===== src/rtl/pipe_pkg.sv =====
// Shared types for the pipeline hazard/forwarding controller: slot tags,
// control FSM states and forwarding-source encodings.
package pipe_pkg;

    // Tags carry register addresses zero-extended to this width so one struct
    // serves every register-file size up to 2**TAG_RA_W entries.
    localparam int TAG_RA_W = 8;

    typedef struct packed {
        logic                valid;
        logic [TAG_RA_W-1:0] rd;
        logic                wen;
        logic                is_load;
        logic                is_halt;
    } tag_t;

    typedef enum logic [1:0] {
        ST_IDLE = 2'd0,
        ST_RUN  = 2'd1,
        ST_HALT = 2'd2
    } state_t;

    localparam logic [1:0] FWD_RF  = 2'd0;
    localparam logic [1:0] FWD_EX  = 2'd1;
    localparam logic [1:0] FWD_MEM = 2'd2;
    localparam logic [1:0] FWD_WB  = 2'd3;

    function automatic logic tag_hit(input tag_t t, input logic [TAG_RA_W-1:0] src);
        return t.valid && t.wen && (t.rd == src);
    endfunction

endpackage


===== src/rtl/pipe_hazard_unit_if.sv =====
// Bundle between decoder/register file/datapath and the hazard unit.
// start/enable act as the request/permission pair: the unit moves to RUN only
// on a cycle where both are high, and leaves RUN on the first cycle enable is low.
interface pipe_hazard_unit_if #(
    parameter int DATA_W = 16,
    parameter int RA_W   = 3
);
    import pipe_pkg::*;

    logic              start;
    logic              enable;
    logic [RA_W-1:0]   id_rs1;
    logic [RA_W-1:0]   id_rs2;
    logic              id_rs1_use;
    logic              id_rs2_use;
    logic [RA_W-1:0]   id_rd;
    logic              id_wen;
    logic              id_is_load;
    logic              id_is_branch;
    logic              id_is_halt;
    logic [DATA_W-1:0] rf_rs1_data;
    logic [DATA_W-1:0] rf_rs2_data;
    logic [DATA_W-1:0] ex_result;
    logic [DATA_W-1:0] mem_result;
    logic [DATA_W-1:0] mem_load_data;
    logic [DATA_W-1:0] wb_result;

    logic              running;
    logic              stall_if;
    logic              inject_bubble;
    logic [DATA_W-1:0] opa;
    logic [DATA_W-1:0] opb;
    logic [1:0]        fwd_sel_a;
    logic [1:0]        fwd_sel_b;
    logic              halted;
    state_t            dbg_state;
    logic [1:0]        dbg_br_cnt;

    modport master (
        output start, enable, id_rs1, id_rs2, id_rs1_use, id_rs2_use, id_rd, id_wen,
               id_is_load, id_is_branch, id_is_halt, rf_rs1_data, rf_rs2_data,
               ex_result, mem_result, mem_load_data, wb_result,
        input  running, stall_if, inject_bubble, opa, opb, fwd_sel_a, fwd_sel_b,
               halted, dbg_state, dbg_br_cnt
    );

    modport slave (
        input  start, enable, id_rs1, id_rs2, id_rs1_use, id_rs2_use, id_rd, id_wen,
               id_is_load, id_is_branch, id_is_halt, rf_rs1_data, rf_rs2_data,
               ex_result, mem_result, mem_load_data, wb_result,
        output running, stall_if, inject_bubble, opa, opb, fwd_sel_a, fwd_sel_b,
               halted, dbg_state, dbg_br_cnt
    );

endinterface


===== src/rtl/pipe_fwd_mux.sv =====
// Per-operand forwarding select: youngest matching in-flight writer wins,
// falling back to register-file data.
module pipe_fwd_mux
    import pipe_pkg::*;
#(
    parameter int DATA_W = 16,
    parameter int RA_W   = 3
) (
    input  logic              i_use,
    input  logic [RA_W-1:0]   i_src,
    input  tag_t              i_ex_tag,
    input  tag_t              i_mem_tag,
    input  tag_t              i_wb_tag,
    input  logic [DATA_W-1:0] i_rf_data,
    input  logic [DATA_W-1:0] i_ex_result,
    input  logic [DATA_W-1:0] i_mem_result,
    input  logic [DATA_W-1:0] i_mem_load_data,
    input  logic [DATA_W-1:0] i_wb_result,
    output logic [1:0]        o_sel,
    output logic [DATA_W-1:0] o_data
);

    logic [TAG_RA_W-1:0] w_src;
    logic                w_unused;

    assign w_src    = TAG_RA_W'(i_src);
    assign w_unused = &{1'b0, i_ex_tag.is_halt, i_mem_tag.is_halt, i_wb_tag.is_halt,
                        i_wb_tag.is_load};

    // A load still in EX has no data yet; the load-use stall covers that case,
    // so it is skipped here and older writers are considered instead.
    always_comb begin
        o_sel  = FWD_RF;
        o_data = i_rf_data;
        if (i_use) begin
            if (tag_hit(i_ex_tag, w_src) && !i_ex_tag.is_load) begin
                o_sel  = FWD_EX;
                o_data = i_ex_result;
            end else if (tag_hit(i_mem_tag, w_src)) begin
                o_sel  = FWD_MEM;
                o_data = i_mem_tag.is_load ? i_mem_load_data : i_mem_result;
            end else if (tag_hit(i_wb_tag, w_src)) begin
                o_sel  = FWD_WB;
                o_data = i_wb_result;
            end
        end
    end

endmodule


===== src/rtl/pipe_hazard_unit.sv =====
// Hazard and forwarding controller for the 5-stage in-order core: tag
// pipeline EX/MEM/WB, load-use and branch bubbles, run/idle/halt control.
module pipe_hazard_unit
    import pipe_pkg::*;
#(
    parameter int DATA_W     = 16,
    parameter int RA_W       = 3,
    parameter int BR_BUBBLES = 2
) (
    input  logic               i_clock,
    input  logic               i_reset,
    pipe_hazard_unit_if.slave  io_hz
);

    localparam logic [1:0] BR_LOAD = 2'(BR_BUBBLES);

    state_t              r_state;
    state_t              w_state_nxt;
    tag_t                r_ex;
    tag_t                r_mem;
    tag_t                r_wb;
    tag_t                w_id_tag;
    logic [1:0]          r_br_cnt;
    logic                w_running;
    logic                w_cnt_busy;
    logic                w_load_use;
    logic                w_br_accept;
    logic                w_inject;
    logic [TAG_RA_W-1:0] w_rs1;
    logic [TAG_RA_W-1:0] w_rs2;

    assign w_running  = (r_state == ST_RUN);
    assign w_cnt_busy = (r_br_cnt != 2'd0);
    assign w_rs1      = TAG_RA_W'(io_hz.id_rs1);
    assign w_rs2      = TAG_RA_W'(io_hz.id_rs2);

    // While branch bubbles drain, the ID slot holds a wrong-path instruction
    // and must not raise a load-use stall or start another branch.
    assign w_load_use = !w_cnt_busy && r_ex.valid && r_ex.wen && r_ex.is_load &&
                        ((io_hz.id_rs1_use && (r_ex.rd == w_rs1)) ||
                         (io_hz.id_rs2_use && (r_ex.rd == w_rs2)));
    assign w_br_accept = w_running && !w_cnt_busy && !w_load_use && io_hz.id_is_branch;
    assign w_inject    = w_running && (w_load_use || w_cnt_busy);

    always_comb begin
        w_id_tag         = '0;
        w_id_tag.valid   = 1'b1;
        w_id_tag.rd      = TAG_RA_W'(io_hz.id_rd);
        w_id_tag.wen     = io_hz.id_wen;
        w_id_tag.is_load = io_hz.id_is_load;
        w_id_tag.is_halt = io_hz.id_is_halt;
    end

    // The halt is caught as it leaves MEM so HALT coincides with it reaching WB.
    always_comb begin
        w_state_nxt = r_state;
        unique case (r_state)
            ST_IDLE: if (io_hz.start && io_hz.enable) w_state_nxt = ST_RUN;
            ST_RUN: begin
                if (!io_hz.enable)                   w_state_nxt = ST_IDLE;
                else if (r_mem.valid && r_mem.is_halt) w_state_nxt = ST_HALT;
            end
            ST_HALT: if (!io_hz.start) w_state_nxt = ST_IDLE;
            default: w_state_nxt = ST_IDLE;
        endcase
    end

    always_ff @(posedge i_clock) begin
        if (i_reset) begin
            r_state  <= ST_IDLE;
            r_ex     <= '0;
            r_mem    <= '0;
            r_wb     <= '0;
            r_br_cnt <= 2'd0;
        end else begin
            r_state <= w_state_nxt;
            if (w_running) begin
                r_wb  <= r_mem;
                r_mem <= r_ex;
                r_ex  <= w_inject ? '0 : w_id_tag;
                if (w_cnt_busy)       r_br_cnt <= r_br_cnt - 2'd1;
                else if (w_br_accept) r_br_cnt <= BR_LOAD;
            end
        end
    end

    assign io_hz.running       = w_running;
    assign io_hz.halted        = (r_state == ST_HALT);
    assign io_hz.stall_if      = !w_running || w_load_use || w_cnt_busy;
    assign io_hz.inject_bubble = w_inject;
    assign io_hz.dbg_state     = r_state;
    assign io_hz.dbg_br_cnt    = r_br_cnt;

    pipe_fwd_mux #(.DATA_W(DATA_W), .RA_W(RA_W)) u_fwd_a (
        .i_use           (io_hz.id_rs1_use),
        .i_src           (io_hz.id_rs1),
        .i_ex_tag        (r_ex),
        .i_mem_tag       (r_mem),
        .i_wb_tag        (r_wb),
        .i_rf_data       (io_hz.rf_rs1_data),
        .i_ex_result     (io_hz.ex_result),
        .i_mem_result    (io_hz.mem_result),
        .i_mem_load_data (io_hz.mem_load_data),
        .i_wb_result     (io_hz.wb_result),
        .o_sel           (io_hz.fwd_sel_a),
        .o_data          (io_hz.opa)
    );

    pipe_fwd_mux #(.DATA_W(DATA_W), .RA_W(RA_W)) u_fwd_b (
        .i_use           (io_hz.id_rs2_use),
        .i_src           (io_hz.id_rs2),
        .i_ex_tag        (r_ex),
        .i_mem_tag       (r_mem),
        .i_wb_tag        (r_wb),
        .i_rf_data       (io_hz.rf_rs2_data),
        .i_ex_result     (io_hz.ex_result),
        .i_mem_result    (io_hz.mem_result),
        .i_mem_load_data (io_hz.mem_load_data),
        .i_wb_result     (io_hz.wb_result),
        .o_sel           (io_hz.fwd_sel_b),
        .o_data          (io_hz.opb)
    );

endmodule


===== src/flat_wrapper.sv =====
// flat-port wrapper written by rule: the top's interface ports become plain ports
module pipe_hazard_unit_flat import pipe_pkg::*;
#(
    parameter int DATA_W     = 16,
    parameter int RA_W       = 3,
    parameter int BR_BUBBLES = 2
)
  (i_clock, i_reset, io_hz_start, io_hz_enable, io_hz_id_rs1, io_hz_id_rs2, io_hz_id_rs1_use, io_hz_id_rs2_use, io_hz_id_rd, io_hz_id_wen, io_hz_id_is_load, io_hz_id_is_branch, io_hz_id_is_halt, io_hz_rf_rs1_data, io_hz_rf_rs2_data, io_hz_ex_result, io_hz_mem_result, io_hz_mem_load_data, io_hz_wb_result, io_hz_running, io_hz_stall_if, io_hz_inject_bubble, io_hz_opa, io_hz_opb, io_hz_fwd_sel_a, io_hz_fwd_sel_b, io_hz_halted, io_hz_dbg_state, io_hz_dbg_br_cnt);
  pipe_hazard_unit_if #(.DATA_W(DATA_W), .RA_W(RA_W)) io_hz_i ();
  input  logic i_clock;
  input  logic i_reset;
  input wire logic [$bits(io_hz_i.start)-1:0] io_hz_start;
  input wire logic [$bits(io_hz_i.enable)-1:0] io_hz_enable;
  input wire logic [$bits(io_hz_i.id_rs1)-1:0] io_hz_id_rs1;
  input wire logic [$bits(io_hz_i.id_rs2)-1:0] io_hz_id_rs2;
  input wire logic [$bits(io_hz_i.id_rs1_use)-1:0] io_hz_id_rs1_use;
  input wire logic [$bits(io_hz_i.id_rs2_use)-1:0] io_hz_id_rs2_use;
  input wire logic [$bits(io_hz_i.id_rd)-1:0] io_hz_id_rd;
  input wire logic [$bits(io_hz_i.id_wen)-1:0] io_hz_id_wen;
  input wire logic [$bits(io_hz_i.id_is_load)-1:0] io_hz_id_is_load;
  input wire logic [$bits(io_hz_i.id_is_branch)-1:0] io_hz_id_is_branch;
  input wire logic [$bits(io_hz_i.id_is_halt)-1:0] io_hz_id_is_halt;
  input wire logic [$bits(io_hz_i.rf_rs1_data)-1:0] io_hz_rf_rs1_data;
  input wire logic [$bits(io_hz_i.rf_rs2_data)-1:0] io_hz_rf_rs2_data;
  input wire logic [$bits(io_hz_i.ex_result)-1:0] io_hz_ex_result;
  input wire logic [$bits(io_hz_i.mem_result)-1:0] io_hz_mem_result;
  input wire logic [$bits(io_hz_i.mem_load_data)-1:0] io_hz_mem_load_data;
  input wire logic [$bits(io_hz_i.wb_result)-1:0] io_hz_wb_result;
  output wire logic [$bits(io_hz_i.running)-1:0] io_hz_running;
  output wire logic [$bits(io_hz_i.stall_if)-1:0] io_hz_stall_if;
  output wire logic [$bits(io_hz_i.inject_bubble)-1:0] io_hz_inject_bubble;
  output wire logic [$bits(io_hz_i.opa)-1:0] io_hz_opa;
  output wire logic [$bits(io_hz_i.opb)-1:0] io_hz_opb;
  output wire logic [$bits(io_hz_i.fwd_sel_a)-1:0] io_hz_fwd_sel_a;
  output wire logic [$bits(io_hz_i.fwd_sel_b)-1:0] io_hz_fwd_sel_b;
  output wire logic [$bits(io_hz_i.halted)-1:0] io_hz_halted;
  output wire logic [$bits(io_hz_i.dbg_state)-1:0] io_hz_dbg_state;
  output wire logic [$bits(io_hz_i.dbg_br_cnt)-1:0] io_hz_dbg_br_cnt;
  assign io_hz_i.start = io_hz_start;
  assign io_hz_i.enable = io_hz_enable;
  assign io_hz_i.id_rs1 = io_hz_id_rs1;
  assign io_hz_i.id_rs2 = io_hz_id_rs2;
  assign io_hz_i.id_rs1_use = io_hz_id_rs1_use;
  assign io_hz_i.id_rs2_use = io_hz_id_rs2_use;
  assign io_hz_i.id_rd = io_hz_id_rd;
  assign io_hz_i.id_wen = io_hz_id_wen;
  assign io_hz_i.id_is_load = io_hz_id_is_load;
  assign io_hz_i.id_is_branch = io_hz_id_is_branch;
  assign io_hz_i.id_is_halt = io_hz_id_is_halt;
  assign io_hz_i.rf_rs1_data = io_hz_rf_rs1_data;
  assign io_hz_i.rf_rs2_data = io_hz_rf_rs2_data;
  assign io_hz_i.ex_result = io_hz_ex_result;
  assign io_hz_i.mem_result = io_hz_mem_result;
  assign io_hz_i.mem_load_data = io_hz_mem_load_data;
  assign io_hz_i.wb_result = io_hz_wb_result;
  assign io_hz_running = io_hz_i.running;
  assign io_hz_stall_if = io_hz_i.stall_if;
  assign io_hz_inject_bubble = io_hz_i.inject_bubble;
  assign io_hz_opa = io_hz_i.opa;
  assign io_hz_opb = io_hz_i.opb;
  assign io_hz_fwd_sel_a = io_hz_i.fwd_sel_a;
  assign io_hz_fwd_sel_b = io_hz_i.fwd_sel_b;
  assign io_hz_halted = io_hz_i.halted;
  assign io_hz_dbg_state = io_hz_i.dbg_state;
  assign io_hz_dbg_br_cnt = io_hz_i.dbg_br_cnt;
  pipe_hazard_unit #(.DATA_W(DATA_W), .RA_W(RA_W), .BR_BUBBLES(BR_BUBBLES)) u_core (.i_clock(i_clock), .i_reset(i_reset), .io_hz(io_hz_i));
endmodule

===== config.mk =====
export PLATFORM = ihp-sg13g2
export DESIGN_NAME = pipe_hazard_unit_flat
export DESIGN_NICKNAME = d
export VERILOG_FILES = /design/src/rtl/pipe_pkg.sv /design/src/rtl/pipe_hazard_unit_if.sv /design/src/rtl/pipe_fwd_mux.sv /design/src/rtl/pipe_hazard_unit.sv /design/src/flat_wrapper.sv
export SDC_FILE = /design/constraint.sdc
export NUM_CORES = 1
export LEC_CHECK = 0
export ABC_AREA = 1
export BUFFER_PORTS_ARGS = -buffer_cell sg13g2_buf_2
export CORE_UTILIZATION = 52
export DETAILED_ROUTE_END_ITERATION = 10
export PLACE_DENSITY = 0.88
export REMOVE_ABC_BUFFERS = 1
export SKIP_LAST_GASP = 1
export SLEW_MARGIN = 20
export SYNTH_ARGS = -nofsm -noshare
export SYNTH_HDL_FRONTEND = slang
export SYNTH_SLANG_ARGS = --single-unit
export TNS_END_PERCENT = 50

===== constraint.sdc =====
create_clock -name i_clock -period 2.7 [get_ports i_clock]
set_input_delay 0.27 -clock i_clock [delete_from_list [all_inputs] [get_ports i_clock]]
set_output_delay 0.27 -clock i_clock [all_outputs]
set_load 0.1 [all_outputs]

======== Word-level counts from Yosys, hierarchy flattened ========
Cells that the tools add are included.
storage, ports and cells
  register bits after elaboration ......... 38
  latch bits .............................. 0
  memory bits (writable) .................. 0
  bits in read-only memories .............. 0
  output and inout port bits .............. 44
  word-level logic and storage cells ...... 88
  memories ................................ 0
operators by class
  $add $sub $neg .......................... 1
  multipliers ............................. 0
  div/mod/pow operators ................... 0
  $lt $le $gt $ge ......................... 0
  equality and inequality tests ........... 11
  shift operators ......................... 0
  muxes and demuxes ....................... 25
  bitwise logic cells ..................... 0
  reductions and logical operators ........ 36
operators by type and width
  kind                   count
  $mux W16               9
  $eq A8 B3 Y1           6
  $mux W2                14
  $logic_and A1 B1 Y1    23
  $mux W12               1
  $pmux W2 S3            1
  $logic_not A1 Y1       4
  $logic_or A1 B1 Y1     4
  $reduce_bool A2 Y1     2
  $ne A3 B3 Y1 const B   1
  $reduce_and A3 Y1      1
  $eq A2 B1 Y1 const B   1
  $eq A2 B2 Y1 const B   1
  $logic_not A2 Y1       1
  $ne A2 B1 Y1 const B   1
  $ne A2 B2 Y1 const B   1
  $reduce_and A2 Y1      1
  $sub A2 B1 Y2 const B  1

======== Depth between registers and ports, before layout ========
Gate-level depths: netlist (run 1).
  word-level depth ........................ 11
  mapped depth ............................ 11
  gate-level depth less buffers ........... 11

======== Hierarchy ========
From an unflattened synthesis (run 1), not the netlist that was laid out.
unflattened totals
  cell total of the unflattened synthesis .. 601
  area, all modules ....................... 6858.2 um^2
modules (own cells, without submodules)
  module                          times used  cells each  area each (um^2)  sequential area each (um^2)
  pipe_fwd_mux at u_core.u_fwd_a  1           239         2378.6            0.0
  pipe_fwd_mux at u_core.u_fwd_b  1           229         2315.1            0.0
  pipe_hazard_unit                1           133         2164.6            1224.7

======== Worst setup path after synthesis (run 1) ========
Ideal clock, no wire load.
  path kind ............................... register to output
  start point ............................. register u_core.r_state[0] (netlist: u_core.io_hz.dbg_state[0])
  end point ............................... output port io_hz_stall_if
  arrival ................................. 1918 ps
  data required time ...................... 2430 ps
  path slack .............................. 512 ps
  stages on the path, launching flop included .. 6
  buffers on the path ..................... 2
  cell sequence ........................... dfrbpq_1 > inv_1 > nor2_1 > buf_1 > buf_1 > nand2_1
on the way
  longest elaborated chain between the ends .. 4
RTL lines
  item                             line                    text
  start, declared                  pipe_hazard_unit.sv:17  state_t r_state;
  start signal, assigned           pipe_hazard_unit.sv:76  r_state <= w_state_nxt;
  $eq A2 B1 Y1                     pipe_hazard_unit.sv:32  assign w_running = (r_state == ST_RUN);
  net io_hz_running                flat_wrapper.sv:29      output wire logic [$bits(io_hz_i.running)-1:0] io_hz_running;
  $logic_not A1 Y1                 pipe_hazard_unit.sv:89  assign io_hz.stall_if = !w_running || w_load_use || w_cnt_busy;
  $logic_or A1 B1 Y1 (2 in a row)  pipe_hazard_unit.sv:89
  end, declared                    flat_wrapper.sv:30      output wire logic [$bits(io_hz_i.stall_if)-1:0] io_hz_stall_if;
The timed path passes the listed nets, and every way through them passes these cells.

======== Worst setup path in the final report (run 1) ========
  start point ............................. register u_core.r_mem[11] in the netlist's numbering
  end point ............................... output port io_hz_opa[8]
on the way
  longest elaborated chain between the ends .. 5
RTL lines
  item                              line                    text
  start, declared                   pipe_hazard_unit.sv:20  tag_t r_mem;
  start signal, assigned            pipe_hazard_unit.sv:79  r_mem <= r_ex;
  $logic_and A1 B1 Y1 (2 in a row)  pipe_pkg.sv:29          return t.valid && t.wen && (t.rd == src);
  $mux W16                          pipe_fwd_mux.sv:39      end else if (tag_hit(i_mem_tag, w_src)) begin
  $mux W16                          pipe_fwd_mux.sv:36      if (tag_hit(i_ex_tag, w_src) && !i_ex_tag.is_load) begin
  $mux W16                          pipe_fwd_mux.sv:35      if (i_use) begin
  end, declared                     flat_wrapper.sv:32      output wire logic [$bits(io_hz_i.opa)-1:0] io_hz_opa;
Every way passes these cells.

==> flow_metrics.py, run 1 <==
metrics = {
    "critical_path": {
        "ff2ff_setup_slack_ps": 1430,
        "critPathLaunchType": "register",
        "r2r_end": "u_core.r_wb[4]",
        "class_of_the_most_critical_setup_path": "reg2out",
        "number_of_cells_traversed_by_the_worst_register_to_register_path": 7,
        "kind_of_capture_point_of_the_worst_setup_path": "output pin",
        "cp.required_ps": 2430,
        "cp.arrival_ps": 1860,
        "crit_fanout": 8,
        "worstReg2RegStart": "u_core.io_hz.dbg_state[0]",
    },
    "synthesis": {
        "dominantRegCellSynth": "sg13g2_dfrbpq_1",
        "seq_area_frac_synth_pct": 23.9,
        "synth_seq_cells": 23,
        "syn_inst": 398,
        "yosysTopAreaCell": "sg13g2_dfrbpq_1",
        "syn_avg_cell_area_um2": 11.8,
        "post_synth_main_area_contributors": "sg13g2_dfrbpq_1 (24%), sg13g2_a21oi_1 (17%), sg13g2_o21ai_1 (10%)",
        "synth.yosys.warnings": 1,
        "synth_cell_types": 29,
        "post_synth_instance_area_um2": 4710,
        "area_fraction_of_the_dominant_cell_type_after_synthesis_pct": 23.9,
    },
    "global_routing": {
        "number_of_global_route_vias_before_repair": 3450,
        "grt.overflow.total": 0,
        "grt_antenna_before_repair": 0,
        "grt_pass1_wl_um": 23300,
        "grt.total_usage_pct": 11.9,
        "largest_net_degree_at_the_start_of_global_routing": 9,
    },
    "hold_path": {
        "min-delay-path-class": "in2reg",
        "hold_path_end": "u_core.r_ex[4]",
        "hold-path-cell-count": 2,
        "min-delay-start": "i_reset",
    },
    "routing": {
        "detail_route.vias_per_cell": 5.89,
        "drt-wirelength-per-cell_um": 25.5,
        "dr.first_iter.drc_count": 390,
        "route.vias.total": 3510,
        "drt-total-wl_um": 15200,
        "route.detailed.drc": 0,
        "final_antenna_net_count": 0,
        "firstDrtPassIters": 4,
    },
    "run_status": {
        "run_status": "finished, final reports clean",
    },
    "floorplanning": {
        "design.core.area_um2": 8580,
        "die_w_um": 130,
        "die_area_um2": 16900,
        "start_util_pct": 54.9,
        "vert_die_dim_um": 130,
        "top_level_ports": 159,
        "rows": 24,
        "tap_cells": 0,
    },
    "power": {
        "pwr_density_cell_nw_per_um2": 180,
        "power.total_mw": 1.14,
        "power.ir.vdd_worst_mv": 4.37,
        "power.static_leakage_nw": 176,
    },
    "placement": {
        "gp_routability_congestion": 0.619,
        "post-place-ws_ps": 726,
        "dp_hpwl_um": 13200,
        "portBuffers": 158,
    },
    "timing": {
        "setup-violations-final": 0,
        "max_fanout_violation_count": 0,
        "slew_viol_final": 0,
        "setup_slack_ps": 568,
        "max_freq_ghz": 0.469,
        "tightestPinTransition_ps": 310,
        "finalWorstPathRequiredPeriod_ps": 2130,
        "rsz0062_at_grt": "false",
        "fin_worst_skew_ps": 4.62,
        "fin_worst_hold_slack_ps": 232,
        "slew-limit-headroom_pct": 87.6,
        "hold_viol_final": 0,
        "finalCritPeriodShare_pct": 78.9,
    },
    "job": {
        "timing.max_cap.violations": 0,
    },
    "clock_network": {
        "cts.repair.resized": 0,
        "clock_tree.buffer_depth": 2,
        "clock_latency_ps": 190,
        "clock-sinks": 23,
        "htree_num_levels": 2,
        "clock-root-buffer": "sg13g2_buf_4",
        "tritoncts": "built",
        "cts_post_setup_buffers_inserted": 0,
        "cts.reportedPaths.clkPinSlew_ps": 50,
        "cts_made_buffers": 5,
        "hold_buffers": 0,
    },
    "layout": {
        "n_antenna_cell": 0,
        "layout-area-overhead-vs-synth_pct": 35.4,
        "nets": 712,
        "layout-drive-gt1-share_pct": 30.4,
        "filler_cell_count": 434,
    },
}
[flip-flops by register name, summed over array words and instances (netlist names)]
signal / flops
u_core.io_hz.dbg_br_cnt: 2
u_core.io_hz.dbg_state: 2
u_core.r_ex: 7
u_core.r_mem: 7
u_core.r_wb: 5
[per-stage QoR]
step | instances | utilization (%) | setup TNS, ps | area [um2]
3_5_place_dp | 590 | 73.4 | 0 | 6290
6_report | 596 | 74.3 | 0 | 6370
5_1_grt | 596 | 74.3 | 0 | 6370
4_1_cts | 596 | 74.3 | 0 | 6370
3_3_place_gp | 590 | 73.4 | 0 | 6290
2_1_floorplan | 400 | - | -546 | 4630
[per-layer routing]
layer / share of wire [%] / routed length [um] / up-vias / track usage (%)
Metal2: 50 / 7680 / 1599 / 30.8
Metal4: 5.9 / 905 / 0 / 0.606
Metal3: 44 / 6640 / 137 / 18.0
Metal5: 0 / 0 / - / 0
Metal1: - / - / 1774 / -
[layout by cell type, fill, tap and decap left out, drive strengths merged]
| cell | count |
|---|---|
| and2 | 2 |
| o21ai | 53 |
| inv | 29 |
| and4 | 1 |
| buf | 195 |
| nor2 | 26 |
| a21oi | 90 |
| nand2b | 29 |
| a221oi | 1 |
| a22oi | 19 |
| mux2 | 16 |
| tiehi | 23 |
| nand4 | 7 |
| dfrbpq | 23 |
| nand3b | 2 |
| nor3 | 2 |
| nand2 | 39 |
| nor2b | 21 |
| nand3 | 7 |
| xnor2 | 4 |
| xor2 | 7 |
[synth_stat cells (9+ instances only)]
cell type / count
sg13g2_a22oi_1: 19
sg13g2_nand2b_1: 29
sg13g2_a21oi_1: 87
sg13g2_buf_1: 9
sg13g2_nor2b_1: 21
sg13g2_o21ai_1: 53
sg13g2_inv_1: 22
sg13g2_nand2_1: 34
sg13g2_dfrbpq_1: 23
sg13g2_mux2_1: 16
sg13g2_nor2_1: 22
[worst max-delay path: stages, from the launching register on]
cell and delay (ps):
sg13g2_dfrbpq_1 220, sg13g2_nand2_1 70, sg13g2_inv_1 70, sg13g2_o21ai_1 60
sg13g2_nor2_1 60, sg13g2_nand2_1 130, sg13g2_inv_4 50, sg13g2_buf_1 180
sg13g2_nor2_2 100, sg13g2_buf_1 150, sg13g2_buf_1 180, sg13g2_a22oi_1 130
sg13g2_a21oi_2 80, sg13g2_buf_2 200
[layout make-up]
cell class              instances  area [um2]  area share (%)
inverters                      28         174            2.73
tie cells                      23         167            2.62
multi-input cells             326        3160            49.6
flip-flops and latches         23        1130            17.7
clock inverters                 1        5.44          0.0854
clock buffers                   5        72.6            1.14
repair buffers                190        1670            26.1
[power breakdown]
group	switching (mW)	total (mW)	internal, mW
combinational	0.310	0.466	0.155
clock	0.0769	0.146	0.0695
sequential	0.0236	0.533	0.509
total	0.411	1.14	0.734
[how the worst max path moves through the flow]
| stage | start | endpoint | slack, ps | depth (start not counted) |
|---|---|---|---|---|
| 6_report | u_core.r_mem[11] | io_hz_opa[8] | 570 | 13 |
| 5_1_grt | u_core.r_mem[11] | io_hz_opa[10] | 400 | 13 |
| 4_1_cts | u_core.r_mem[11] | io_hz_opa[12] | 600 | 13 |
| 3_5_place_dp | io_hz_id_rs1[1] | io_hz_opa[0] | 730 | 12 |
| 3_3_place_gp | io_hz_id_rs1[2] | io_hz_opa[12] | 780 | 13 |
| 2_1_floorplan | u_core.io_hz.dbg_state[0] | io_hz_stall_if | -290 | 3 |
[cell families (layout without fill, tap and decap cells)]
kind of cell / Yosys count / count (layout) / synth area share [%]
AOI/OAI and AO/OA: 163 / 163 / 32.6
and+or+nand+nor: 136 / 136 / 24.9
buffers and inverters: 48 / 224 / 8.79
DFF: 23 / 23 / 23.9
muxes: 16 / 16 / 6.17
xor gates and xnor gates: 11 / 11 / 3.39
other: 1 / 23 / 0.154
Power figures use the tool's default switching activity.
==> run 2, diff against run 1 <==
Settings changed: CORE_UTILIZATION 52 to 48, PLACE_DENSITY 0.88 to 0.82.
Clock period 2.7 ns to 2.2 ns, I/O delays scaled along.
==> flow_metrics.py, run 2 (synthesized netlist as in run 1, its figures left out) <==
metrics = {
    "run_status": {
        "run_status": "finished, final reports clean",
    },
    "timing": {
        "finalWorstPathRequiredPeriod_ps": 1930,
        "max_freq_ghz": 0.517,
        "rsz0062_at_grt": "false",
        "timing.setup.tns_ps": 0,
        "hold_viol_final": 0,
        "fin_worst_hold_slack_ps": 164,
        "finalCritPeriodShare_pct": 87.9,
        "setup-violations-final": 0,
        "slew-limit-headroom_pct": 87.2,
        "max_fanout_violation_count": 0,
        "tightestPinTransition_ps": 322,
        "slew_viol_final": 0,
        "fin_worst_skew_ps": 2.04,
    },
    "global_routing": {
        "grt.overflow.total": 0,
        "largest_net_degree_at_the_start_of_global_routing": 9,
        "grt_antenna_before_repair": 0,
        "grt.total_usage_pct": 11.3,
        "grt_pass1_wl_um": 22700,
        "number_of_global_route_vias_before_repair": 3380,
    },
    "critical_path": {
        "class_of_the_most_critical_setup_path": "reg2out",
        "crit_chain": "nand2_1 > inv_1 > o21ai_1 > nor2_1 > nand2_1 > inv_4 > buf_1 > buf_1 > a22oi_1 > a21oi_1 > buf_2",
        "critical_path_buf_inv_count": 5,
        "crit_path_top_delay_cell": "sg13g2_dfrbpq_1",
        "cp.required_ps": 1980,
        "kind_of_capture_point_of_the_worst_setup_path": "output pin",
        "critical-path-top-delay-family": "buffers and inverters",
        "max_stage_delay_ps": 240,
        "crit_fanout": 8,
        "cp.arrival_ps": 1710,
        "critPathLaunchType": "register",
    },
    "hold_path": {
        "min-delay-path-class": "in2reg",
    },
    "layout": {
        "filler_cell_count": 538,
        "layout-area-overhead-vs-synth_pct": 35.7,
        "mostFrequentLayoutCell": "sg13g2_buf_2",
        "layout.cells.most_common_list": "sg13g2_buf_2 (159), sg13g2_a21oi_1 (87), sg13g2_o21ai_1 (53)",
        "instances_no_fill": 598,
        "final_core_util_pct": 68.7,
        "n_antenna_cell": 0,
        "layout-drive-gt1-share_pct": 30.4,
        "nets": 714,
        "reg.largest.list": "u_core.r_ex x7, u_core.r_mem x7, u_core.r_wb x5",
    },
    "clock_network": {
        "clock-sinks": 23,
        "clock-root-buffer": "sg13g2_buf_4",
        "tritoncts": "built",
        "htree_num_levels": 2,
        "cts_post_setup_buffers_inserted": 0,
        "cts_made_buffers": 5,
        "cts.repair.resized": 0,
        "clock_latency_ps": 190,
        "cts.reportedPaths.clkPinSlew_ps": 40,
        "hold_buffers": 0,
        "clock_tree.buffer_depth": 2,
    },
    "routing": {
        "firstDrtPassIters": 5,
        "final_antenna_net_count": 0,
        "route.detailed.drc": 0,
        "drt-total-wl_um": 15400,
        "detail_route.vias_per_cell": 5.82,
        "dr.first_iter.drc_count": 298,
        "route.vias.total": 3479,
        "drt-wirelength-per-cell_um": 25.7,
    },
    "floorplanning": {
        "start_util_pct": 50.6,
        "die_w_um": 134,
        "die_area_um2": 18000,
        "top_level_ports": 159,
        "rows": 25,
        "tap_cells": 0,
        "design.core.area_um2": 9300,
        "vert_die_dim_um": 134,
    },
    "power": {
        "power.ir.vdd_worst_mv": 5.47,
        "pwr_density_cell_nw_per_um2": 220,
        "power.static_leakage_nw": 209,
        "power.total_mw": 1.40,
    },
    "placement": {
        "dp_hpwl_um": 13100,
        "gp_routability_congestion": 0.570,
        "portBuffers": 158,
        "place.detailed.instances": 592,
    },
    "job": {
        "timing.max_cap.violations": 0,
    },
}
## run 2: through the flow
step,setup slack [ps],instance area (um2)
2_1_floorplan,-738,4630
4_1_cts,290,6390
6_report,267,6390
3_5_place_dp,487,6310
5_1_grt,132,6390
3_3_place_gp,507,6310
## run 2: report_power, final
| part | total [mW] | internal [mW] | switching (mW) |
|---|---|---|---|
| registers | 0.655 | 0.625 | 0.0301 |
| logic | 0.571 | 0.191 | 0.379 |
| clock network | 0.178 | 0.0852 | 0.0926 |
| total | 1.40 | 0.902 | 0.502 |
## run 2: path summary, 6_finish.rpt
kind,from,endpoint,slack [ps],cells past startpoint
worst max register to register,u_core.io_hz.dbg_state[0],u_core.r_wb[4],830,7
worst min register to register,u_core.r_ex[2],u_core.r_ex[2],310,2
worst min-delay path,i_reset,u_core.r_ex[2],160,2
worst max-delay path,u_core.r_mem[11],io_hz_opa[7],270,11
## run 2: area by class of cell
cell class / instances / area [um2] / share of cell area, %
Timing Repair Buffer: 192 / 1680 / 26.3
Clock buffer: 5 / 72.6 / 1.14
Multi-Input combinational cell: 326 / 3160 / 49.5
Inverter: 28 / 174 / 2.73
Clock inverter: 1 / 5.44 / 0.0852
Tie cell: 23 / 167 / 2.61
Sequential cell: 23 / 1130 / 17.6
## run 2: metal layers
layer	track usage, %	wire length, um	up-vias
Metal5	0	7	-
Metal1	-	-	1776
Metal4	0.366	779	2
Metal2	29.6	8240	1569
Metal3	16.6	6350	132
